### config.mk
export PLATFORM = asap7
export DESIGN_NAME = calc_keypad
export DESIGN_NICKNAME = d
export VERILOG_FILES = /design/src/rtl/calc_pkg.sv /design/src/rtl/calc_row_sync.sv /design/src/rtl/calc_keypad.sv
export SDC_FILE = /design/constraint.sdc
export NUM_CORES = 1
export LEC_CHECK = 0
export BUFFER_PORTS_ARGS = -buffer_cell BUFx2_ASAP7_75t_R
export CELL_PAD_IN_SITES_DETAIL_PLACEMENT = 0
export CELL_PAD_IN_SITES_GLOBAL_PLACEMENT = 1
export CORE_MARGIN = 2.5
export CORE_UTILIZATION = 44
export CORNER = TC
export DETAILED_ROUTE_END_ITERATION = 6
export PLACE_DENSITY = 0.8
export SLEW_MARGIN = 10
export SYNTH_ARGS = -nofsm -noshare
export SYNTH_HDL_FRONTEND = slang
export SYNTH_SLANG_ARGS = --single-unit
### constraint.sdc
# times in ps, capacitances in fF
create_clock -name clock -period 388 [get_ports clock]
set_input_delay 116.4 -clock clock [delete_from_list [all_inputs] [get_ports clock]]
set_output_delay 116.4 -clock clock [all_outputs]
set_load 5 [all_outputs]
### src/rtl/calc_pkg.sv
// Shared types for the calculator keypad front end: command codes,
// calc_top status encodings, keypad FSM states and the key-to-command map.
package calc_pkg;

  typedef logic [3:0] cmd_t;

  typedef enum logic [1:0] {
    READY = 2'd0,
    OK    = 2'd1,
    BUSY  = 2'd2,
    ERROR = 2'd3
  } status_t;

  typedef enum logic [1:0] {
    SCAN,
    DEBOUNCE,
    EMIT,
    WAIT_RELEASE
  } kp_state_t;

  localparam cmd_t CMD_ADD = 4'hA;
  localparam cmd_t CMD_SUB = 4'hB;
  localparam cmd_t CMD_MUL = 4'hC;
  localparam cmd_t CMD_DIV = 4'hD;
  localparam cmd_t CMD_CLR = 4'hE;
  localparam cmd_t CMD_EQU = 4'hF;

  // Indexed by {row_idx, col_idx}; phone-style layout.
  localparam cmd_t KEYMAP [16] = '{
    4'h1,    4'h2, 4'h3,    CMD_ADD,
    4'h4,    4'h5, 4'h6,    CMD_SUB,
    4'h7,    4'h8, 4'h9,    CMD_MUL,
    CMD_CLR, 4'h0, CMD_EQU, CMD_DIV
  };

  function automatic logic is_onehot4(input logic [3:0] v);
    return (v != 4'b0) && ((v & (v - 4'b1)) == 4'b0);
  endfunction

  // Only meaningful for a one-hot argument.
  function automatic logic [1:0] enc4(input logic [3:0] v);
    logic [1:0] r;
    r = 2'd0;
    unique case (1'b1)
      v[0]: r = 2'd0;
      v[1]: r = 2'd1;
      v[2]: r = 2'd2;
      v[3]: r = 2'd3;
      default: r = 2'd0;
    endcase
    return r;
  endfunction

endpackage

### src/rtl/calc_row_sync.sv
// Two-flop synchroniser for the raw keypad row inputs.
// Clears to zero on reset.
module calc_row_sync #(
  parameter int W = 4
) (
  input  logic         clk_i,
  input  logic         rst_i,
  input  logic [W-1:0] d_i,
  output logic [W-1:0] q_o
);

  logic [W-1:0] s1_q;
  logic [W-1:0] s2_q;

  // Metastability chain: raw rows in, stable rows out two cycles later.
  always_ff @(posedge clk_i or posedge rst_i) begin
    if (rst_i) begin
      s1_q <= '0;
      s2_q <= '0;
    end else begin
      s1_q <= d_i;
      s2_q <= s1_q;
    end
  end

  assign q_o = s2_q;

endmodule

### src/rtl/calc_keypad.sv
// 4x4 keypad scanner/debouncer feeding calc_top.cmd with one strobe per press.
// Define CALC_KEYPAD_REPEAT_EN to build the held-key auto-repeat.
module calc_keypad
  import calc_pkg::*;
#(
  parameter int   SCAN_DIV      = 1000,
  parameter int   DEB_CYCLES    = 20000,
  parameter cmd_t IDLE_CMD      = 4'hF,
  parameter int   REPEAT_CYCLES = 500000
) (
  input  logic       clock,
  input  logic       reset,
  input  logic [3:0] row,
  input  logic [1:0] status,
  output logic [3:0] col,
  output logic [3:0] cmd,
  output logic       cmd_valid
);

  localparam int CNT_MAX = (SCAN_DIV > DEB_CYCLES) ? SCAN_DIV : DEB_CYCLES;
  localparam int CW      = $clog2(CNT_MAX + 1);
  localparam logic [CW-1:0] SCAN_LAST = CW'(SCAN_DIV - 1);
  localparam logic [CW-1:0] DEB_LAST  = CW'(DEB_CYCLES - 1);

  // The last-cycle row sample must see this column, not the previous one.
  if (SCAN_DIV < 3 || DEB_CYCLES < 1 || REPEAT_CYCLES < 2) begin : g_param_chk
    $error("calc_keypad: SCAN_DIV>=3, DEB_CYCLES>=1, REPEAT_CYCLES>=2");
  end

  logic [3:0]    row_s;
  kp_state_t     state_q;
  logic [3:0]    col_q;
  logic [CW-1:0] cnt_q;
  logic [1:0]    row_idx_q;
  logic [1:0]    col_idx_q;
  cmd_t          cmd_q;
  logic          valid_q;
  logic [3:0]    key_row;
  logic [3:0]    col_next;

  calc_row_sync #(.W(4)) u_sync (
    .clk_i (clock),
    .rst_i (reset),
    .d_i   (row),
    .q_o   (row_s)
  );

  assign key_row  = 4'b0001 << row_idx_q;
  assign col_next = {col_q[2:0], col_q[3]};

`ifdef CALC_KEYPAD_REPEAT_EN
  localparam int RW = $clog2(REPEAT_CYCLES + 1);
  localparam logic [RW-1:0] REP_LAST = RW'(REPEAT_CYCLES - 1);
  logic [RW-1:0] rep_q;
`endif

  // Keypad FSM: scan, debounce press, emit strobe, debounce release.
  always_ff @(posedge clock or posedge reset) begin
    if (reset) begin
      state_q   <= SCAN;
      col_q     <= 4'b0001;
      cnt_q     <= '0;
      row_idx_q <= 2'd0;
      col_idx_q <= 2'd0;
      cmd_q     <= IDLE_CMD;
      valid_q   <= 1'b0;
`ifdef CALC_KEYPAD_REPEAT_EN
      rep_q     <= '0;
`endif
    end else begin
      valid_q <= 1'b0;
      cmd_q   <= IDLE_CMD;
      unique case (state_q)
        SCAN: begin
          if (cnt_q == SCAN_LAST) begin
            cnt_q <= '0;
            if (is_onehot4(row_s)) begin
              row_idx_q <= enc4(row_s);
              col_idx_q <= enc4(col_q);
              state_q   <= DEBOUNCE;
            end else begin
              col_q <= col_next;
            end
          end else begin
            cnt_q <= cnt_q + 1'b1;
          end
        end
        DEBOUNCE: begin
          if (row_s != key_row) begin
            state_q <= SCAN;
            cnt_q   <= '0;
          end else if (cnt_q == DEB_LAST) begin
            state_q <= EMIT;
            cnt_q   <= '0;
          end else begin
            cnt_q <= cnt_q + 1'b1;
          end
        end
        EMIT: begin
          if (status != BUSY) begin
            valid_q <= 1'b1;
            cmd_q   <= KEYMAP[{row_idx_q, col_idx_q}];
            state_q <= WAIT_RELEASE;
            cnt_q   <= '0;
`ifdef CALC_KEYPAD_REPEAT_EN
            // The EMIT cycle counts toward the repeat period.
            rep_q   <= RW'(1);
`endif
          end
        end
        WAIT_RELEASE: begin
          if (row_s != 4'b0) begin
            cnt_q <= '0;
          end else if (cnt_q == DEB_LAST) begin
            state_q <= SCAN;
            cnt_q   <= '0;
            col_q   <= col_next;
          end else begin
            cnt_q <= cnt_q + 1'b1;
          end
`ifdef CALC_KEYPAD_REPEAT_EN
          if (row_s == key_row) begin
            if (rep_q >= REP_LAST) begin
              state_q <= EMIT;
              rep_q   <= '0;
            end else begin
              rep_q <= rep_q + 1'b1;
            end
          end else begin
            rep_q <= '0;
          end
`endif
        end
        default: state_q <= SCAN;
      endcase
    end
  end

  assign col       = col_q;
  assign cmd       = cmd_q;
  assign cmd_valid = valid_q;

endmodule
==> impl_metrics.py, run 1 <==
metrics = {
    "route": {
        "dr.pass1.iters": 2,
        "drc": 0,
        "avgRoutedWirePerCell_um": 1.50,
        "vias_per_cell": 5.87,
        "antenna_left": 0,
        "routed_wl_um": 492,
        "first_iter_violations": 55,
        "vias": 1925,
    },
    "clocking": {
        "clk_latency_ps": 55,
        "cts_htree_levels": 2,
        "cts_resized": 0,
        "clock_path_buffers": 2,
        "cts-buffers-inserted": 5,
        "clock_sinks": 38,
        "cts_tree": "built",
        "hold_buffers": 0,
        "root_buffer": "BUFx2",
        "postCtsSetupBuffers": 0,
        "cts.clk_slew.worst_paths_ps": 39,
    },
    "synthesis": {
        "syn_inst": 210,
        "synth_cell_types": 30,
        "synth_ff_type": "DFFASRHQNx1",
        "yosys.area.top_type": "DFFASRHQNx1",
        "syn-cell-area_um2": 29.6,
        "yosys-top-cells-count": "DFFASRHQNx1, INVx1, NAND2x1, OR3x1, AND3x1",
        "synth_area_leaders": "DFFASRHQNx1, NAND2x1, INVx1",
        "postSynthAreaPerCell_um2": 0.141,
        "synth_top_area_frac": 0.486,
        "yosysMostFrequentCell": "DFFASRHQNx1",
        "synthArstFlopShare": 1.00,
        "ys_seq_elements": 38,
        "ys.warnings.count": 1,
        "yosysSeqAreaShare": 0.486,
    },
    "setup_path": {
        "cp.arrival_ps": 381,
        "critPathCaptureType": "register",
        "reg2reg_setup_slack_ps": 46,
        "worstPathMaxFanout": 8,
        "cp_data_required_time_ps": 426,
        "critPathKind": "register to register",
        "crit_path_start_kind": "register",
    },
    "floorplan": {
        "core-area_um2": 63.8,
        "start_util": 0.464,
        "die_height_um": 13.2,
        "ios": 17,
        "dieWidth_um": 13.2,
        "row_count": 29,
        "dieArea_um2": 174,
    },
    "sta": {
        "fin_crit_ps": 342,
        "relSlewSlack": 0.629,
        "hold_viol": 0,
        "slew_violations": 0,
        "finalCritPeriodShare": 0.883,
        "tns_ps": 0,
        "setup_viol": 0,
        "worst_pin_slew_ps": 119,
        "fin_ws_ps": 45.5,
        "grt_setup_unrepaired": "false",
        "fin_hold_ws_ps": 44.6,
        "fmax_ghz": 2.92,
        "fin_skew_ps": 5.67,
    },
    "final_layout": {
        "finish.utilization": 0.543,
        "area_delta_synth_final_pct": 17.1,
        "final_nets": 277,
        "drive_gt1_frac": 0.256,
        "fillCellCount": 361,
        "seqCellArea_um2": 14.4,
        "multiInputGateArea_um2": 12.9,
        "diodes": 0,
        "fin_area_um2": 34.7,
    },
    "grt": {
        "grt_pass1_wl_um": 835,
        "grt_pass1_vias": 1784,
        "track_usage": 0.0355,
        "grt_start_max_net_pins": 20,
        "grt_overflow": 0,
    },
    "placement": {
        "pre_cts_ws_ps": 36.1,
        "numPortBuffers": 16,
        "gp_congestion": 0.549,
        "placed_area_um2": 34.1,
        "dp_hpwl_um": 386,
    },
    "min_path": {
        "hp-class": "register to register",
    },
    "outcome": {
        "outcome": "complete, no violations",
    },
    "power_and_ir_drop": {
        "p_per_area_nw_per_um2": 4270,
        "ir_worst_vdd_mv": 1.55,
        "leakagePower_nw": 26.5,
    },
    "job": {
        "maxCapViolations": 0,
    },
}
[through the flow]
stage               cells  power (mW)
detailed placement    320      0.0922
floorplan             247      0.0897
CTS                   328       0.149
global placement      320      0.0921
finish                328       0.148
global route          328       0.155
[kinds of logic (layout without fill, tap and decap cells)]
family          Yosys count  count (layout)  share of synthesized area
flops                    38              38                      0.486
simple gates             82              82                      0.255
compound gates           40              40                      0.148
buf+inv                  43              66                     0.0763
other cells               1              38                    0.00148
xor+xnor                  6               6                     0.0325
[routing by layer]
| layer | up-vias | routed length [um] | global-route usage | part of all wire |
|---|---|---|---|---|
| M1 | 782 | - | - | - |
| M2 | 1053 | 209 | 0.0826 | 0.42 |
| M3 | 78 | 230 | 0.0668 | 0.47 |
| M4 | 12 | 43 | 0.0161 | 0.087 |
| M5 | 0 | 8 | 0.00685 | 0.016 |
| M6 | 0 | 0 | 0 | 0 |
| M7 | - | 0 | 0 | 0 |
[state kept, by name, summed over array words and instances, names as in the netlist]
signal,flops
col,4
state_q,2
u_sync.s1_q,4
cnt_q,15
row_idx_q,2
col_idx_q,2
cmd_valid,1
u_sync.q_o,4
cmd,4
[where the power goes]
| group | internal, mW | total, mW | switching (mW) |
|---|---|---|---|
| combinational | 0.00362 | 0.0115 | 0.00788 |
| sequential | 0.0767 | 0.0780 | 0.00127 |
| clock | 0.0170 | 0.0587 | 0.0417 |
| total | 0.0973 | 0.148 | 0.0509 |
[area by class of cell]
class	instances	area share
flip-flops and latches	38	0.415
multi-input cells	128	0.372
repair buffers	25	0.0563
inverters	33	0.0416
clock buffers	5	0.0105
well taps	58	0.0488
tie cells	38	0.0479
clock inverters	3	0.00715
[worst max-delay path: stages (launching register included)]
cell	delay, ps
DFFASRHQNx1	88
OR4x2	60
INVx1	16
AND4x1	32
AND5x1	47
AO33x2	51
OA21x2	30
[worst paths after layout]
kind,cells past startpoint,start,to
min in group asynchronous,2,reset,u_sync.s1_q[2]
min reg2reg,1,u_sync.s1_q[0],u_sync.q_o[0]
max reg2reg,6,cnt_q[0],col[3]
max in group asynchronous,3,reset,cnt_q[5]
min,1,u_sync.s1_q[0],u_sync.q_o[0]
max,6,cnt_q[0],col[3]
[layout by cell type (no fill, tap or decap), drive strengths merged, types with 2 or more instances in the layout]
| master | count |
|---|---|
| OR4 | 7 |
| OA211 | 3 |
| INV | 36 |
| NOR2 | 7 |
| OA21 | 9 |
| AND4 | 3 |
| DFFASRHQN | 38 |
| AND5 | 4 |
| NAND2 | 18 |
| AND2 | 10 |
| XOR2 | 5 |
| OAI21 | 11 |
| OR3 | 13 |
| BUF | 30 |
| AO221 | 2 |
| AO22 | 2 |
| OR2 | 5 |
| AND3 | 13 |
| AO21 | 10 |
| TIEHI | 38 |
(Power assumes the default switching activity.)
==> run 2, diff against run 1 <==
--- a/config.mk
+++ b/config.mk
@@ -9,10 +9,11 @@
 export CELL_PAD_IN_SITES_DETAIL_PLACEMENT = 0
 export CELL_PAD_IN_SITES_GLOBAL_PLACEMENT = 1
 export CORE_MARGIN = 2.5
-export CORE_UTILIZATION = 44
+export CORE_UTILIZATION = 48
 export CORNER = TC
 export DETAILED_ROUTE_END_ITERATION = 6
-export PLACE_DENSITY = 0.8
+export PLACE_DENSITY = 0.85
+export REMOVE_ABC_BUFFERS = 1
 export SLEW_MARGIN = 10
 export SYNTH_ARGS = -nofsm -noshare
 export SYNTH_HDL_FRONTEND = slang
==> impl_metrics.py, run 2 (synthesis gave the netlist of run 1 again) <==
metrics = {
    "sta": {
        "fmax_ghz": 2.99,
        "worst_pin_slew_ps": 108,
        "grt_setup_unrepaired": "false",
        "hold_viol": 0,
        "slew_violations": 0,
        "fin_crit_ps": 335,
        "relSlewSlack": 0.661,
        "fin_skew_ps": 5.07,
        "finalCritPeriodShare": 0.862,
        "setup_viol": 0,
        "tns_ps": 0,
    },
    "setup_path": {
        "worstPathMaxFanout": 8,
        "critPathCaptureType": "register",
        "cp.arrival_ps": 373,
        "critPathKind": "register to register",
        "cp_data_required_time_ps": 427,
        "crit_path_start_kind": "register",
    },
    "clocking": {
        "clk_latency_ps": 54,
        "cts_htree_levels": 2,
        "clock_sinks": 38,
        "hold_buffers": 0,
        "cts_resized": 0,
        "postCtsSetupBuffers": 0,
        "cts_tree": "built",
        "cts-buffers-inserted": 5,
        "root_buffer": "BUFx2",
        "clock_path_buffers": 2,
        "cts.clk_slew.worst_paths_ps": 37,
    },
    "final_layout": {
        "area_delta_synth_final_pct": 16.9,
        "diodes": 0,
        "fillCellCount": 334,
        "largest_reg_flops": 15,
        "fin_cells": 326,
        "drive_gt1_frac": 0.256,
        "final_nets": 277,
        "top_register": "cnt_q",
        "final_cell_mix": "DFFASRHQNx1, TIEHIx1, INVx1",
    },
    "power_and_ir_drop": {
        "ir_worst_vdd_mv": 1.25,
        "internal-power_mw": 0.0975,
        "clkPwrFrac": 0.393,
        "p_seq_frac": 0.525,
        "p_comb_frac": 0.081,
        "leakagePower_nw": 26.4,
        "p_sw_frac": 0.340,
        "power.switching_mw": 0.0504,
        "p_per_area_nw_per_um2": 4270,
    },
    "route": {
        "vias": 1944,
        "routed_wl_um": 481,
        "antenna_left": 0,
        "dr.pass1.iters": 3,
        "drc": 0,
        "vias_per_cell": 5.96,
        "first_iter_violations": 37,
        "avgRoutedWirePerCell_um": 1.48,
    },
    "placement": {
        "dp_hpwl_um": 380,
        "numPortBuffers": 16,
        "gp_congestion": 0.551,
        "placedCellCount": 318,
    },
    "floorplan": {
        "dieWidth_um": 12.9,
        "start_util": 0.504,
        "dieArea_um2": 165,
        "core-area_um2": 58.8,
        "ios": 17,
        "die_height_um": 12.9,
        "row_count": 28,
    },
    "grt": {
        "track_usage": 0.0370,
        "grt_start_max_net_pins": 19,
        "grt_pass1_vias": 1762,
        "grt_overflow": 0,
        "grt_pass1_wl_um": 803,
    },
    "job": {
        "maxCapViolations": 0,
    },
    "min_path": {
        "hp-class": "register to register",
    },
    "outcome": {
        "outcome": "complete, no violations",
    },
}
-- run 2: cell counts in the layout (fill, tap and decap cells not counted) --
No cell type changed its count.
-- run 2: path summary, 6_finish.rpt --
path	from	endpoint	slack, ps	depth (start not counted)
setup / recovery	cnt_q[0]	col[3]	53	6
hold / removal	u_sync.s1_q[0]	u_sync.q_o[0]	43	1
setup reg to reg	cnt_q[0]	col[3]	53	6
hold reg to reg	u_sync.s1_q[0]	u_sync.q_o[0]	43	1
max in group asynchronous	reset	col_idx_q[1]	222	3
min in group asynchronous	reset	u_sync.s1_q[3]	78	2
-- run 2: power by group through the flow --
stage               combinational, mW  sequential [mW]  clock (mW)
global placement               0.0119           0.0805           0
global route                   0.0130           0.0777      0.0637
finish                         0.0121           0.0777      0.0582
detailed placement             0.0120           0.0805           0
CTS                            0.0120           0.0777      0.0599
floorplan                     0.00883           0.0807           0
-- run 2: layer usage --
layer | part of all wire | track usage | routed length (um) | vias to the layer above
M1 | - | - | - | 782
M6 | 0 | 0 | 0 | 0
M7 | 0 | 0 | 0 | -
M2 | 0.41 | 0.0836 | 197 | 1072
M4 | 0.083 | 0.0161 | 40 | 11
M5 | 0.021 | 0.00981 | 10 | 0
M3 | 0.48 | 0.0704 | 233 | 79
-- run 2: stage by stage --
stage	setup WS, ps	area [um2]	power, mW	hold slack, ps	util
6_report	53.4	34.6	0.148	42.9	0.589
5_1_grt	43.4	34.6	0.154	47.9	0.589
4_1_cts	53.3	34.6	0.150	43.2	0.589
3_5_place_dp	36.8	34.0	0.0926	47.7	0.579
3_3_place_gp	40.9	34.0	0.0924	47.1	0.579
2_1_floorplan	47.2	30.4	0.0895	46.6	-
-- run 2: worst max-delay path, cell delays in order, from the launching register on --
cell and delay, ps:
DFFASRHQNx1 86, OR4x2 59, INVx1 15, AND4x1 31, AND5x1 46, AO33x2 50
OA21x2 30
-- run 2: final cells by class --
class | instances | area, um2 | share of cell area
Clock buffer | 5 | 0.365 | 0.0105
Clock inverter | 3 | 0.248 | 0.00716
Inverter | 33 | 1.44 | 0.0417
Multi-Input combinational cell | 128 | 12.9 | 0.373
Sequential cell | 38 | 14.4 | 0.416
Tap cell | 56 | 1.63 | 0.0472
Tie cell | 38 | 1.66 | 0.0480
Timing Repair Buffer | 25 | 1.95 | 0.0564
==> run 3, diff against run 2 <==
==> constraint.sdc (replaced) <==
# times in ps, capacitances in fF
create_clock -name clock -period 320 [get_ports clock]
set_input_delay 96 -clock clock [delete_from_list [all_inputs] [get_ports clock]]
set_output_delay 96 -clock clock [all_outputs]
set_load 5 [all_outputs]
==> impl_metrics.py, run 3 (synthesis gave the netlist of run 1 again) <==
metrics = {
    "power_and_ir_drop": {
        "clkPwrFrac": 0.431,
        "p_comb_frac": 0.079,
        "p_sw_frac": 0.321,
        "p_seq_frac": 0.489,
        "leakagePower_nw": 30.1,
        "power_mw": 0.192,
        "ir_worst_vdd_mv": 1.87,
        "internal-power_mw": 0.130,
        "p_per_area_nw_per_um2": 5300,
        "power.switching_mw": 0.0617,
    },
    "floorplan": {
        "start_util": 0.504,
        "die_height_um": 12.9,
        "dieWidth_um": 12.9,
        "row_count": 28,
        "dieArea_um2": 165,
        "ios": 17,
        "core-area_um2": 58.8,
    },
    "placement": {
        "numPortBuffers": 16,
        "gp_congestion": 0.549,
        "placedCellCount": 331,
        "dp_hpwl_um": 408,
    },
    "final_layout": {
        "fin_cells": 342,
        "drive_gt1_frac": 0.301,
        "diodes": 0,
        "final_cell_mix": "DFFASRHQNx1, TIEHIx1, INVx1",
        "fillCellCount": 331,
        "seqCellArea_um2": 14.4,
        "multiInputGateArea_um2": 12.9,
        "top_register": "cnt_q",
        "area_delta_synth_final_pct": 22.3,
        "finish.utilization": 0.617,
        "largest_reg_flops": 15,
        "final_nets": 293,
    },
    "sta": {
        "slew_violations": 0,
        "grt_setup_unrepaired": "true",
        "relSlewSlack": 0.657,
        "finalCritPeriodShare": 0.998,
        "fmax_ghz": 3.13,
        "hold_viol": 0,
        "fin_skew_ps": 5.24,
        "fin_hold_ws_ps": 34.1,
        "worst_pin_slew_ps": 110,
        "setup_viol": 0,
        "fin_crit_ps": 319,
    },
    "clocking": {
        "hold_buffers": 0,
        "root_buffer": "BUFx2",
        "cts.clk_slew.worst_paths_ps": 39,
        "clock_path_buffers": 2,
        "clk_latency_ps": 54,
        "cts_htree_levels": 2,
        "cts-buffers-inserted": 5,
        "clock_sinks": 38,
        "cts_tree": "built",
    },
    "route": {
        "vias": 2068,
        "drc": 0,
        "antenna_left": 0,
        "dr.pass1.iters": 4,
        "routed_wl_um": 518,
        "vias_per_cell": 6.05,
        "avgRoutedWirePerCell_um": 1.51,
        "first_iter_violations": 44,
    },
    "min_path": {
        "hp-class": "input pin to register",
    },
    "setup_path": {
        "crit_top_cell": "OR3x1",
        "crit_path_start_kind": "register",
        "critPathCaptureType": "register",
        "cp_data_required_time_ps": 359,
        "critPathSlowestCell": "DFFASRHQNx1",
        "worstPathMaxFanout": 4,
        "critPathKind": "register to register",
        "cp.arrival_ps": 358,
        "cpPeakStageDelay_ps": 68,
        "cp_cell_sequence": "OR3x1 > OR4x1 > OR3x1 > OR2x2 > OR3x1 > XOR2x2 > AND2x2",
    },
    "grt": {
        "track_usage": 0.0393,
        "grt_start_max_net_pins": 17,
        "grt_overflow": 0,
        "grt_pass1_vias": 1908,
        "grt_pass1_wl_um": 861,
    },
    "job": {
        "maxCapViolations": 0,
    },
    "outcome": {
        "outcome": "complete, no violations",
    },
}
## run 3: changes by cell type in the layout (fill, tap and decap cells not counted)
cell    previous run  this run
INVx1             33        32
INVx2              0         1
INVx3              2         0
BUFx10             0         1
BUFx3              9        24
BUFx6f             0         1
INVx4              0         1
## run 3: power groups by stage
stage | Sequential (mW) | Combinational [mW] | Clock (mW)
floorplan | 0.0978 | 0.0107 | 0
global placement | 0.0974 | 0.0149 | 0
detailed placement | 0.0975 | 0.0151 | 0
CTS | 0.0940 | 0.0151 | 0.0842
global route | 0.0940 | 0.0164 | 0.0881
finish | 0.0940 | 0.0153 | 0.0829
## run 3: worst max-delay path: cells and delay by family, from the launching register on
family        cells  cell delay, ps
simple gates      6             198
flops             1              68
xor+xnor          1              37
## run 3: path summary, 6_finish.rpt
check / from / endpoint / slack [ps] / cells past startpoint
setup / recovery: cnt_q[7] / cnt_q[13] / 0.6 / 7
hold / removal: row[3] / u_sync.s1_q[3] / 34 / 1
setup reg to reg: cnt_q[7] / cnt_q[13] / 0.6 / 7
hold reg to reg: u_sync.s1_q[0] / u_sync.q_o[0] / 43 / 1
max in group asynchronous: reset / row_idx_q[0] / 176 / 3
min in group asynchronous: reset / u_sync.s1_q[3] / 57 / 2
## run 3: layout make-up
class	instances	area share
Tie cell	38	0.0459
Sequential cell	38	0.397
Clock buffer	6	0.0157
Timing Repair Buffer	41	0.0941
Clock inverter	2	0.00523
Tap cell	56	0.0451
Inverter	33	0.0402
Multi-Input combinational cell	128	0.356
## run 3: through the flow
step	setup TNS, ps	setup slack [ps]	cell area, um2
2_1_floorplan	-31.5	-20.8	30.4
3_3_place_gp	-6.67	-6.27	35.2
3_5_place_dp	-18.5	-11.2	35.2
4_1_cts	0	0.725	36.1
5_1_grt	-6.55	-6.55	36.2
6_report	0	0.563	36.2
## run 3: layer usage
metal,routed length (um),track usage
M2,208,0.0891
M3,258,0.0773
M4,43,0.0149
M5,8,0.00908
M6,0,0
M7,0,0
## run 3: what timing repair did
item	CTS	global route
pin swaps	5	3
setup buffers	2	1
endpoints found under the setup margin	2	5
resized for setup	0	1
